==> src/rtl/seven_segment_decoder.sv <==
// rtl/seven_segment_decoder.sv - debounced seven-segment pattern to hex digit decoder
module seven_segment_decoder #(
    parameter int STABLE_CYCLES = 4
) (
    input  logic       i_clk,
    input  logic       i_rst,
    input  logic [6:0] i_seg,
    output logic [3:0] o_binary_num,
    output logic       o_valid,
    output logic       o_error,
    output logic       o_blank,
    output logic       o_locked
);

    localparam logic [7:0] LAST_COUNT = 8'(STABLE_CYCLES - 1);

    typedef enum logic {
        SETTLING,
        LOCKED
    } state_t;

    state_t     state;
    state_t     state_next;
    logic [6:0] r_seg;
    logic [7:0] counter;
    logic [7:0] counter_next;
    logic       commit;
    logic [3:0] dec_value;
    logic       dec_legal;

    always_comb begin
        dec_value = 4'h0;
        dec_legal = 1'b1;
        case (i_seg)
            7'h7E: dec_value = 4'h0;
            7'h30: dec_value = 4'h1;
            7'h6D: dec_value = 4'h2;
            7'h79: dec_value = 4'h3;
            7'h33: dec_value = 4'h4;
            7'h5B: dec_value = 4'h5;
            7'h5F: dec_value = 4'h6;
            7'h70: dec_value = 4'h7;
            7'h7F: dec_value = 4'h8;
            7'h7B: dec_value = 4'h9;
            7'h77: dec_value = 4'hA;
            7'h1F: dec_value = 4'hB;
            7'h4E: dec_value = 4'hC;
            7'h3D: dec_value = 4'hD;
            7'h4F: dec_value = 4'hE;
            7'h47: dec_value = 4'hF;
            default: dec_legal = 1'b0;
        endcase
    end

    // Any disagreement with the previous sample restarts settling, even once locked.
    always_comb begin
        state_next   = state;
        counter_next = counter;
        commit       = 1'b0;
        if (i_seg != r_seg) begin
            counter_next = 8'd0;
            state_next   = SETTLING;
        end else if (state == SETTLING) begin
            if (counter == LAST_COUNT) begin
                commit     = 1'b1;
                state_next = LOCKED;
            end else begin
                counter_next = counter + 8'd1;
            end
        end
    end

    always_ff @(posedge i_clk) begin
        if (i_rst) begin
            r_seg        <= 7'h00;
            counter      <= 8'd0;
            state        <= SETTLING;
            o_binary_num <= 4'h0;
            o_valid      <= 1'b0;
            o_error      <= 1'b0;
            o_blank      <= 1'b0;
        end else begin
            r_seg   <= i_seg;
            counter <= counter_next;
            state   <= state_next;
            o_valid <= 1'b0;
            if (commit) begin
                if (i_seg == 7'h00) begin
                    o_blank <= 1'b1;
                    o_error <= 1'b0;
                end else if (dec_legal) begin
                    o_binary_num <= dec_value;
                    o_valid      <= 1'b1;
                    o_error      <= 1'b0;
                    o_blank      <= 1'b0;
                end else begin
                    o_error <= 1'b1;
                    o_blank <= 1'b0;
                end
            end
        end
    end

    assign o_locked = (state == LOCKED);

endmodule

==> config.mk <==
export PLATFORM = asap7
export DESIGN_NAME = seven_segment_decoder
export DESIGN_NICKNAME = d
export VERILOG_FILES = /design/src/rtl/seven_segment_decoder.sv
export SDC_FILE = /design/constraint.sdc
export NUM_CORES = 1
export LEC_CHECK = 0
export ABC_CLOCK_PERIOD_IN_PS = 230
export BUFFER_PORTS_ARGS = -buffer_cell BUFx2_ASAP7_75t_R
export CORE_MARGIN = 0.75
export CORE_UTILIZATION = 55
export CORNER = BC
export CTS_BUF_LIST = BUFx16f_ASAP7_75t_R
export DETAILED_ROUTE_END_ITERATION = 10
export HOLD_SLACK_MARGIN = 12.0
export PLACE_DENSITY_LB_ADDON = 0.12
export SLEW_MARGIN = 20
export SYNTH_ARGS = -nofsm -noshare
export SYNTH_HDL_FRONTEND = slang
export SYNTH_SLANG_ARGS = --single-unit
==> constraint.sdc <==
# times in ps, capacitances in fF
create_clock -name i_clk -period 230 [get_ports i_clk]
set_input_delay 23 -clock i_clk [delete_from_list [all_inputs] [get_ports i_clk]]
set_output_delay 23 -clock i_clk [all_outputs]
set_load 2 [all_outputs]
* Yosys cells after proc, flatten, opt, wreduce, memory -nomap -nowiden
Index checks and enable logic that the tools add are counted.
** Storage, ports and cells
- Register bits :: 23
- Bits of input ports :: 9
- Output and inout bits :: 8
- Logic and storage cells :: 46
** Operators by class
- $add $sub $neg :: 1
- Eq/ne operators :: 18
- Mux-type cells :: 10
- Bitwise logic cells :: 4
- Reductions and logical operators :: 6
** Operators with widths (number)
- == test 7 bit (second input constant) :: 12
- case mux 4 bit (15 select lines) :: 1
- == test 7 x 6 -> 1 bit (second input constant) :: 3
- OR reduction 16 bit :: 1
- 2-to-1 mux 1 bit :: 9
- adder 8 x 1 -> 8 bit (second input constant) :: 1
- == test 8 x 2 -> 1 bit (second input constant) :: 1
- == test 7 x 5 -> 1 bit (second input constant) :: 1
- logical NOT 7 bit :: 1
- != test 7 bit :: 1
- inverter 1 bit :: 4
- AND reduction 3 bit :: 1
- OR reduction 3 bit :: 1
- AND reduction 2 bit :: 1
- OR reduction 2 bit :: 1

* Longest topological paths before layout
Gate-level depths: netlist (run 1).
- Word-level depth :: 6
- Depth in mapped cells :: 8

* Worst setup path before layout (run 1)
OpenSTA, ideal clock, no wires.
- Path type :: register -> register
- Start point :: register state, in the netlist o_locked
- End point :: register counter[6]
- Setup time :: 15.1 ps
- Arrival time :: 190.4 ps
- Setup slack :: 24.6 ps
- Cell stages (with the launch flop) :: 7
- Clock period less this slack :: 205.4 ps
- Path through :: DFFHQNx1 > INVx1 > OR4x1 > OR2x2 > OR3x1 > XOR2x2 > AND2x2
** On the way
- Word-level cells in the longest chain between the ends :: 2
** RTL lines
- from (decl) :: RTL line 22 : state_t state;
- from (signal assigned) :: RTL line 85 : state <= state_next;
- inverter 1 bit (no line)
- AND reduction 2 bit (no line)
- to (signal assigned) :: RTL line 84 : counter <= counter_next;
- to (decl) :: RTL line 25 : logic [7:0] counter;
Every way passes these cells.
A chain may end at the register's enable or synchronous reset.

* Worst setup path in the final report (run 1)
- Start point :: register counter[4]
- End point :: register o_error
** On the way
- Word-level cells in the longest chain between the ends :: 4
** RTL lines
- == test 8 x 2 -> 1 bit :: RTL line 64 : if (counter == LAST_COUNT) begin
- 2-to-1 mux 1 bit :: RTL line 64
- 2-to-1 mux 1 bit :: RTL line 63 : end else if (state == SETTLING) begin
- 2-to-1 mux 1 bit :: RTL line 60 : if (i_seg != r_seg) begin
- to (signal assigned) :: RTL line 80 : o_error <= 1'b0;
- to (signal assigned) :: RTL line 90 : o_error <= 1'b0;
- to (signal assigned) :: RTL line 94 : o_error <= 1'b0;
- to (decl) :: RTL line 10 : output logic o_error,
Every way passes these cells.

==> results of run 1 <==
-- critical path: cells and delay by family (launching register included) --
kind / cells / cell delay [ps]
AOI/OAI and AO/OA: 1 / 16
buffers and inverters: 1 / 11
DFF: 1 / 46
and+or+nand+nor: 4 / 119
-- final timing paths --
| path | to | slack, ps | cells after the start |
|---|---|---|---|
| max | o_error$_SDFFE_PP0P_ | 27 | 6 |
| min | o_binary_num[1]$_SDFFE_PP0P_ | 16 | 3 |
| max reg2reg | o_error$_SDFFE_PP0P_ | 27 | 6 |
| min reg2reg | o_binary_num[1]$_SDFFE_PP0P_ | 40 | 1 |
-- power groups by stage --
stage               logic [uW]  registers, uW  clock network, uW
finish                    38.8            154                218
global route              40.9            154                224
CTS                       38.9            155                220
detailed placement        38.4            158                  0
global placement          38.2            158                  0
floorplan                 39.1            158                  0
-- layer usage --
metal  vias to the layer above  wire length (um)
M7                           -                 0
M6                           0                 0
M5                           0                 3
M4                           8                19
M3                          51               137
M2                         653               125
M1                         553                 -
-- sequential cells by signal, indices dropped and copies added, names as in the netlist --
name	cells
o_error	1
o_binary_num	4
o_valid	1
o_blank	1
r_seg	7
o_locked	1
counter	8
-- kinds of logic after synthesis --
group,Yosys count,share of synthesized area
xor gates and xnor gates,11,0.0888
DFF,23,0.337
buffers and inverters,28,0.0983
AOI/OAI and AO/OA,22,0.137
and+or+nand+nor,67,0.338
-- area by class of cell --
class                      count  area (sq um)
clock buffer                   4          1.28
fill                         194          13.0
inverter                      19         0.831
multi-input combinational    100          11.2
sequential                    23          6.71
tap                           44          1.28
timing repair buffer          18          1.33
-- metrics by stage --
| stage | utilization | hold slack, ps | instances | setup WS, ps | total power, uW |
|---|---|---|---|---|---|
| final | 0.636 | 16.1 | 208 | 26.7 | 411 |
| after CTS | 0.636 | 16.3 | 208 | 26.7 | 414 |
| after detailed placement | 0.598 | 35.1 | 203 | 18.2 | 197 |
| after global placement | 0.598 | 35.1 | 203 | 20.1 | 196 |
| after floorplan | - | 18.3 | 151 | 24.6 | 197 |
| after global routing | 0.636 | 17.6 | 208 | 20.6 | 419 |
-- placed cells by master (no fill, tap or decap) --
| cell type | netlist | routed |
|---|---|---|
| OA21x2 | 6 | 6 |
| AO21x1 | 1 | 1 |
| NAND3x1 | 1 | 1 |
| OR2x2 | 2 | 2 |
| OAI21x1 | 4 | 4 |
| AND2x4 | 2 | 2 |
| DFFHQNx1 | 23 | 23 |
| AO221x2 | 1 | 1 |
| BUFx2 | 1 | 17 |
| AO32x1 | 2 | 2 |
| AOI211x1 | 4 | 4 |
| XNOR2x2 | 1 | 1 |
| NAND2x2 | 1 | 1 |
| AND5x1 | 7 | 7 |
| BUFx3 | 2 | 1 |
| BUFx16f | 0 | 4 |
| NOR2x1 | 5 | 5 |
| AND2x2 | 14 | 14 |
| XOR2x2 | 10 | 10 |
| INVx1 | 19 | 19 |
| AND4x1 | 6 | 6 |
| OR4x1 | 5 | 5 |
| AND5x2 | 1 | 1 |
| AOI21x1 | 2 | 2 |
| OA211x2 | 2 | 2 |
| AND3x1 | 17 | 17 |
| OR3x4 | 1 | 1 |
| NAND2x1 | 1 | 1 |
| OR3x1 | 4 | 4 |
-- repair_timing --
item / CTS / global route
hold buffers: 1 / 0
endpoints found under the hold margin: 3 / 0
setup buffers: 0 / 0
==> qor.txt, run 1 <==
max-cap viol count = 0
final hold vios = 0
Sw Pwr = 80.6 uW
gr ovfl total = 0
status = finished clean
Seq cells post-synth = 23
M4 global-route usage = 0.0184
M3 Resource Use GR = 0.135
CTS tree = done
Mapped Cells = 151
clock latency on the worst-skew pair = 29 ps
final net count = 174
Design Area, Final = 22.6 sq um
final setup fails = 0
total number of vias = 1,265
skew final = 1.55 ps
synth warn = 1
Die W = 7.51 um
Netlist cell types = 29
Crit. End Element = flip-flop
Bufs on Longest Clock Path = 2
PostCTS Resize Cnt = 0
CTS H-Tree Depth = 1
Worst slew margin = 0.815
syn_nets = 160
part of the Yosys area used for sequential elements = 0.337
internal power = 330 uW
initial core utilization = 0.558
WL final = 286 um
Slowest-stage cell, CP = DFFHQNx1
critical path startpoint = counter[4]$_SDFFE_PP0P_
DR WL/cell = 1.38 um
DR DRC count = 0
final period utilization = 0.884
global-route wire length before repair = 499 um
Switching Fraction = 0.196
vias in the first global route = 1,208
Critical Path Start Type = flip-flop
clk slew on worst S/H paths = 9 ps
Syn Area/Cell = 0.132 sq um
Pwr Density = 18,100 nW/um^2
Synth area leader = DFFHQNx1
ys async rst share = 0
critical path type = reg2reg
Tmin final = 203 ps
Required @ worst endpoint = 250 ps
clock buffer count from CTS = 3
Buffers on Ports = 16
power share of the sequential group = 0.376
Clk pwr share = 0.530
Max Clk Rate = 4920 MHz
M2 usage = 0.154
top cell type's share of synthesized area = 0.337
Tightest Pin Transition = 59.3 ps
remaining antenna violation count = 0
static leakage = 0.0153 uW
most common library cells after synthesis = DFFHQNx1 (23), INVx1 (19), AND3x1 (17)
vias per inst = 6.08
drt pass-1 iters = 2
Max VDD drop = 7.67 mV
GP Congestion = 0.510
Worst Hold Launch = i_rst
Total GRT Usage = 0.0670
worst endpoint data arrival time = 223 ps
FF-to-FF Start = counter[4]$_SDFFE_PP0P_
Slew Viols, Final = 0
full die area = 56.4 sq um
Top FF cell, synth = DFFHQNx1
busiest grt layer = M2
Area growth syn-to-layout = 13.9%
core area = 35.6 sq um
crit path max fanout = 10
Max stage delay on crit path = 46 ps
Clock Sinks = 23
ranking of synthesized cells by area = DFFHQNx1 (34%), XOR2x2 (8.1%), AND3x1 (7.5%), AND2x2 (6.2%), BUFx6f (4.4%)
Die Span Y = 7.51 um
worst path cell trace = AND4x1 > AND5x1 > AND5x2 > INVx1 > NOR2x1 > OA21x2
synthesized area = 19.9 sq um
clock root cell = BUFx16f
hold crit path type = in2reg
# rows = 22
share of cells above drive strength 1 = 0.384
# diodes = 0
Placed Area = 21.3 sq um
Comb power frac = 0.094
RSZ-0062 raised after global routing = false
DP Wirelength = 228 um
number of DRC markers in iteration 0 = 33
pin count of the biggest net entering global routing = 15
setup_tns = 0 ps
count leader, synth = DFFHQNx1
I/O pin count = 17
Power figures use the tool's default switching activity.
==> run 2, diff against run 1 <==
--- a/config.mk
+++ b/config.mk
@@ -12,7 +12,9 @@
 export CORNER = BC
 export CTS_BUF_LIST = BUFx16f_ASAP7_75t_R
 export DETAILED_ROUTE_END_ITERATION = 10
+export GPL_TIMING_DRIVEN = 0
 export HOLD_SLACK_MARGIN = 12.0
+export MAX_ROUTING_LAYER = M5
 export PLACE_DENSITY_LB_ADDON = 0.12
 export SLEW_MARGIN = 20
 export SYNTH_ARGS = -nofsm -noshare
==> run 2 against run 1 <==
Effect of this change: utilization rose by 2.9 points; clock-buffer cell count did not move; sequential share of layout area fell by 1.3 points; final cell count rose by 3.8%; combinational power rose by 21%; fmax fell by 1.0%; routed wire length rose by 8.4%; register-to-register slack got worse by 2 ps; sequential power barely moved; hold slack improved by 0.31 ps; global-route usage rose by 2.6 points; critical endpoint is now counter[6]$_SDFFE_PP0P_.
==> qor.txt, run 2 (same netlist as run 1, synthesis figures left out) <==
Slowest-stage cell, CP = DFFHQNx1
RSZ-0062 raised after global routing = false
DR WL/cell = 1.44 um
Slew Viols, Final = 0
Max Clk Rate = 4870 MHz
Layout Utilization = 0.665
critical path startpoint = o_locked$_SDFF_PP0_
DP Worst Slack = 20.5 ps
commonest cells after routing, fill and taps aside = DFFHQNx1 (23), INVx1 (19), BUFx2 (18), AND3x1 (17), AND2x2 (14)
FF-to-FF Start = o_locked$_SDFF_PP0_
crit path max fanout = 4
share of cells above drive strength 1 = 0.413
Clock Sinks = 23
post-route setup slack = 24.5 ps
Die Span Y = 7.51 um
PostCTS Resize Cnt = 0
drt pass-1 iters = 4
CTS tree = done
M3 WL = 156 um
Setup Buffers After CTS = 0
DR DRC count = 0
final setup fails = 0
final period utilization = 0.893
DP Wirelength = 240 um
clk slew on worst S/H paths = 9 ps
Worst Hold Launch = i_rst
Bufs on Longest Clock Path = 2
Max VDD drop = 7.23 mV
vias per inst = 6.32
Die W = 7.51 um
Total GRT Usage = 0.0933
remaining antenna violation count = 0
worst path cell trace = INVx1 > OR4x1 > OR2x2 > OR3x1 > XOR2x2 > AND2x2
core area = 35.6 sq um
full die area = 56.4 sq um
Tightest Pin Transition = 44.8 ps
status = finished clean
M4 routed WL = 20 um
Buf+Inv Stages, Crit Path = 1
# rows = 22
skew final = 1.86 ps
leading cell type in the layout, fill and taps excluded = DFFHQNx1
Area growth syn-to-layout = 19.1%
Buffers on Ports = 12
clock buffer count from CTS = 3
final hold vios = 0
pin count of the biggest net entering global routing = 15
worst endpoint data arrival time = 226 ps
hold crit path type = in2reg
static leakage = 0.0161 uW
max layer used = M5
Largest register FFs = 8
initial core utilization = 0.558
WL final = 310 um
total number of vias = 1,366
critical path type = reg2reg
I/O pin count = 17
Reg with most FFs = counter
GP Congestion = 0.522
Critical Path Start Type = flip-flop
Tmin final = 205 ps
CP delay by family, top = simple AND/OR/NAND/NOR gates
Required @ worst endpoint = 251 ps
# hold bufs at CTS = 5
# diodes = 0
max-cap viol count = 0
number of DRC markers in iteration 0 = 15
clock root cell = BUFx16f
global-route wire length before repair = 535 um
Worst slew margin = 0.860
Max stage delay on crit path = 48 ps
biggest registers after layout = counter x8, r_seg x7, o_binary_num x4
final net count = 182
Pwr Density = 17,700 nW/um^2
gr ovfl total = 0
M2 wire length = 127 um
CTS H-Tree Depth = 1
clock latency on the worst-skew pair = 29 ps
Final Power = 419 uW
vias in the first global route = 1,275
Crit. End Element = flip-flop
setup_tns = 0 ps
[run 2: changes by cell type in the layout (fill, tap and decap cells not counted)]
cell    delta
BUFx3      +1
BUFx6f     +6
BUFx2      +1
[run 2: area by class of cell]
cell class              instances  area (sq um)
well taps                      44          1.28
repair buffers                 17          1.24
multi-input cells             100          11.2
plain buffers                   9          1.12
flip-flops and latches         23          6.71
clock buffers                   4          1.28
fillers                       181          11.9
inverters                      19         0.831
[run 2: worst reg2reg max path: cells and delay by family, from the launching register on]
kind,cells,stage delay [ps]
xor+xnor,1,29
buf+inv,1,18
simple gates,4,104
flops,1,48
[run 2: per-layer routing]
layer | vias to the layer above | global-route usage
M1 | 569 | -
M2 | 726 | 0.159
M3 | 62 | 0.149
M4 | 9 | 0.0192
M5 | 0 | 0.0179
M6 | 0 | -
M7 | - | -
[run 2: final timing paths]
check                                      end  slack [ps]  cells past startpoint
setup / recovery       counter[6]$_SDFFE_PP0P_          25                      6
hold / removal    o_binary_num[1]$_SDFFE_PP0P_          16                      3
setup reg to reg       counter[6]$_SDFFE_PP0P_          25                      6
hold reg to reg   o_binary_num[1]$_SDFFE_PP0P_          41                      1
[run 2: power breakdown]
group	internal, uW	total (uW)	leakage, uW	switching (uW)
clock network	158	218	0.00130	59.8
registers	153	154	0.00376	1.06
logic	24.9	47.0	0.0111	22.1
total	337	419	0.0161	83.0
[run 2: metrics by stage]
stage / instances / hold slack, ps / instance area [sq um]
2_1_floorplan: 151 / 18.3 / 19.9
3_3_place_gp: 207 / 35.0 / 22.0
3_5_place_dp: 207 / 35.3 / 22.0
4_1_cts: 216 / 16.2 / 23.7
5_1_grt: 216 / 17.4 / 23.7
6_report: 216 / 16.4 / 23.7
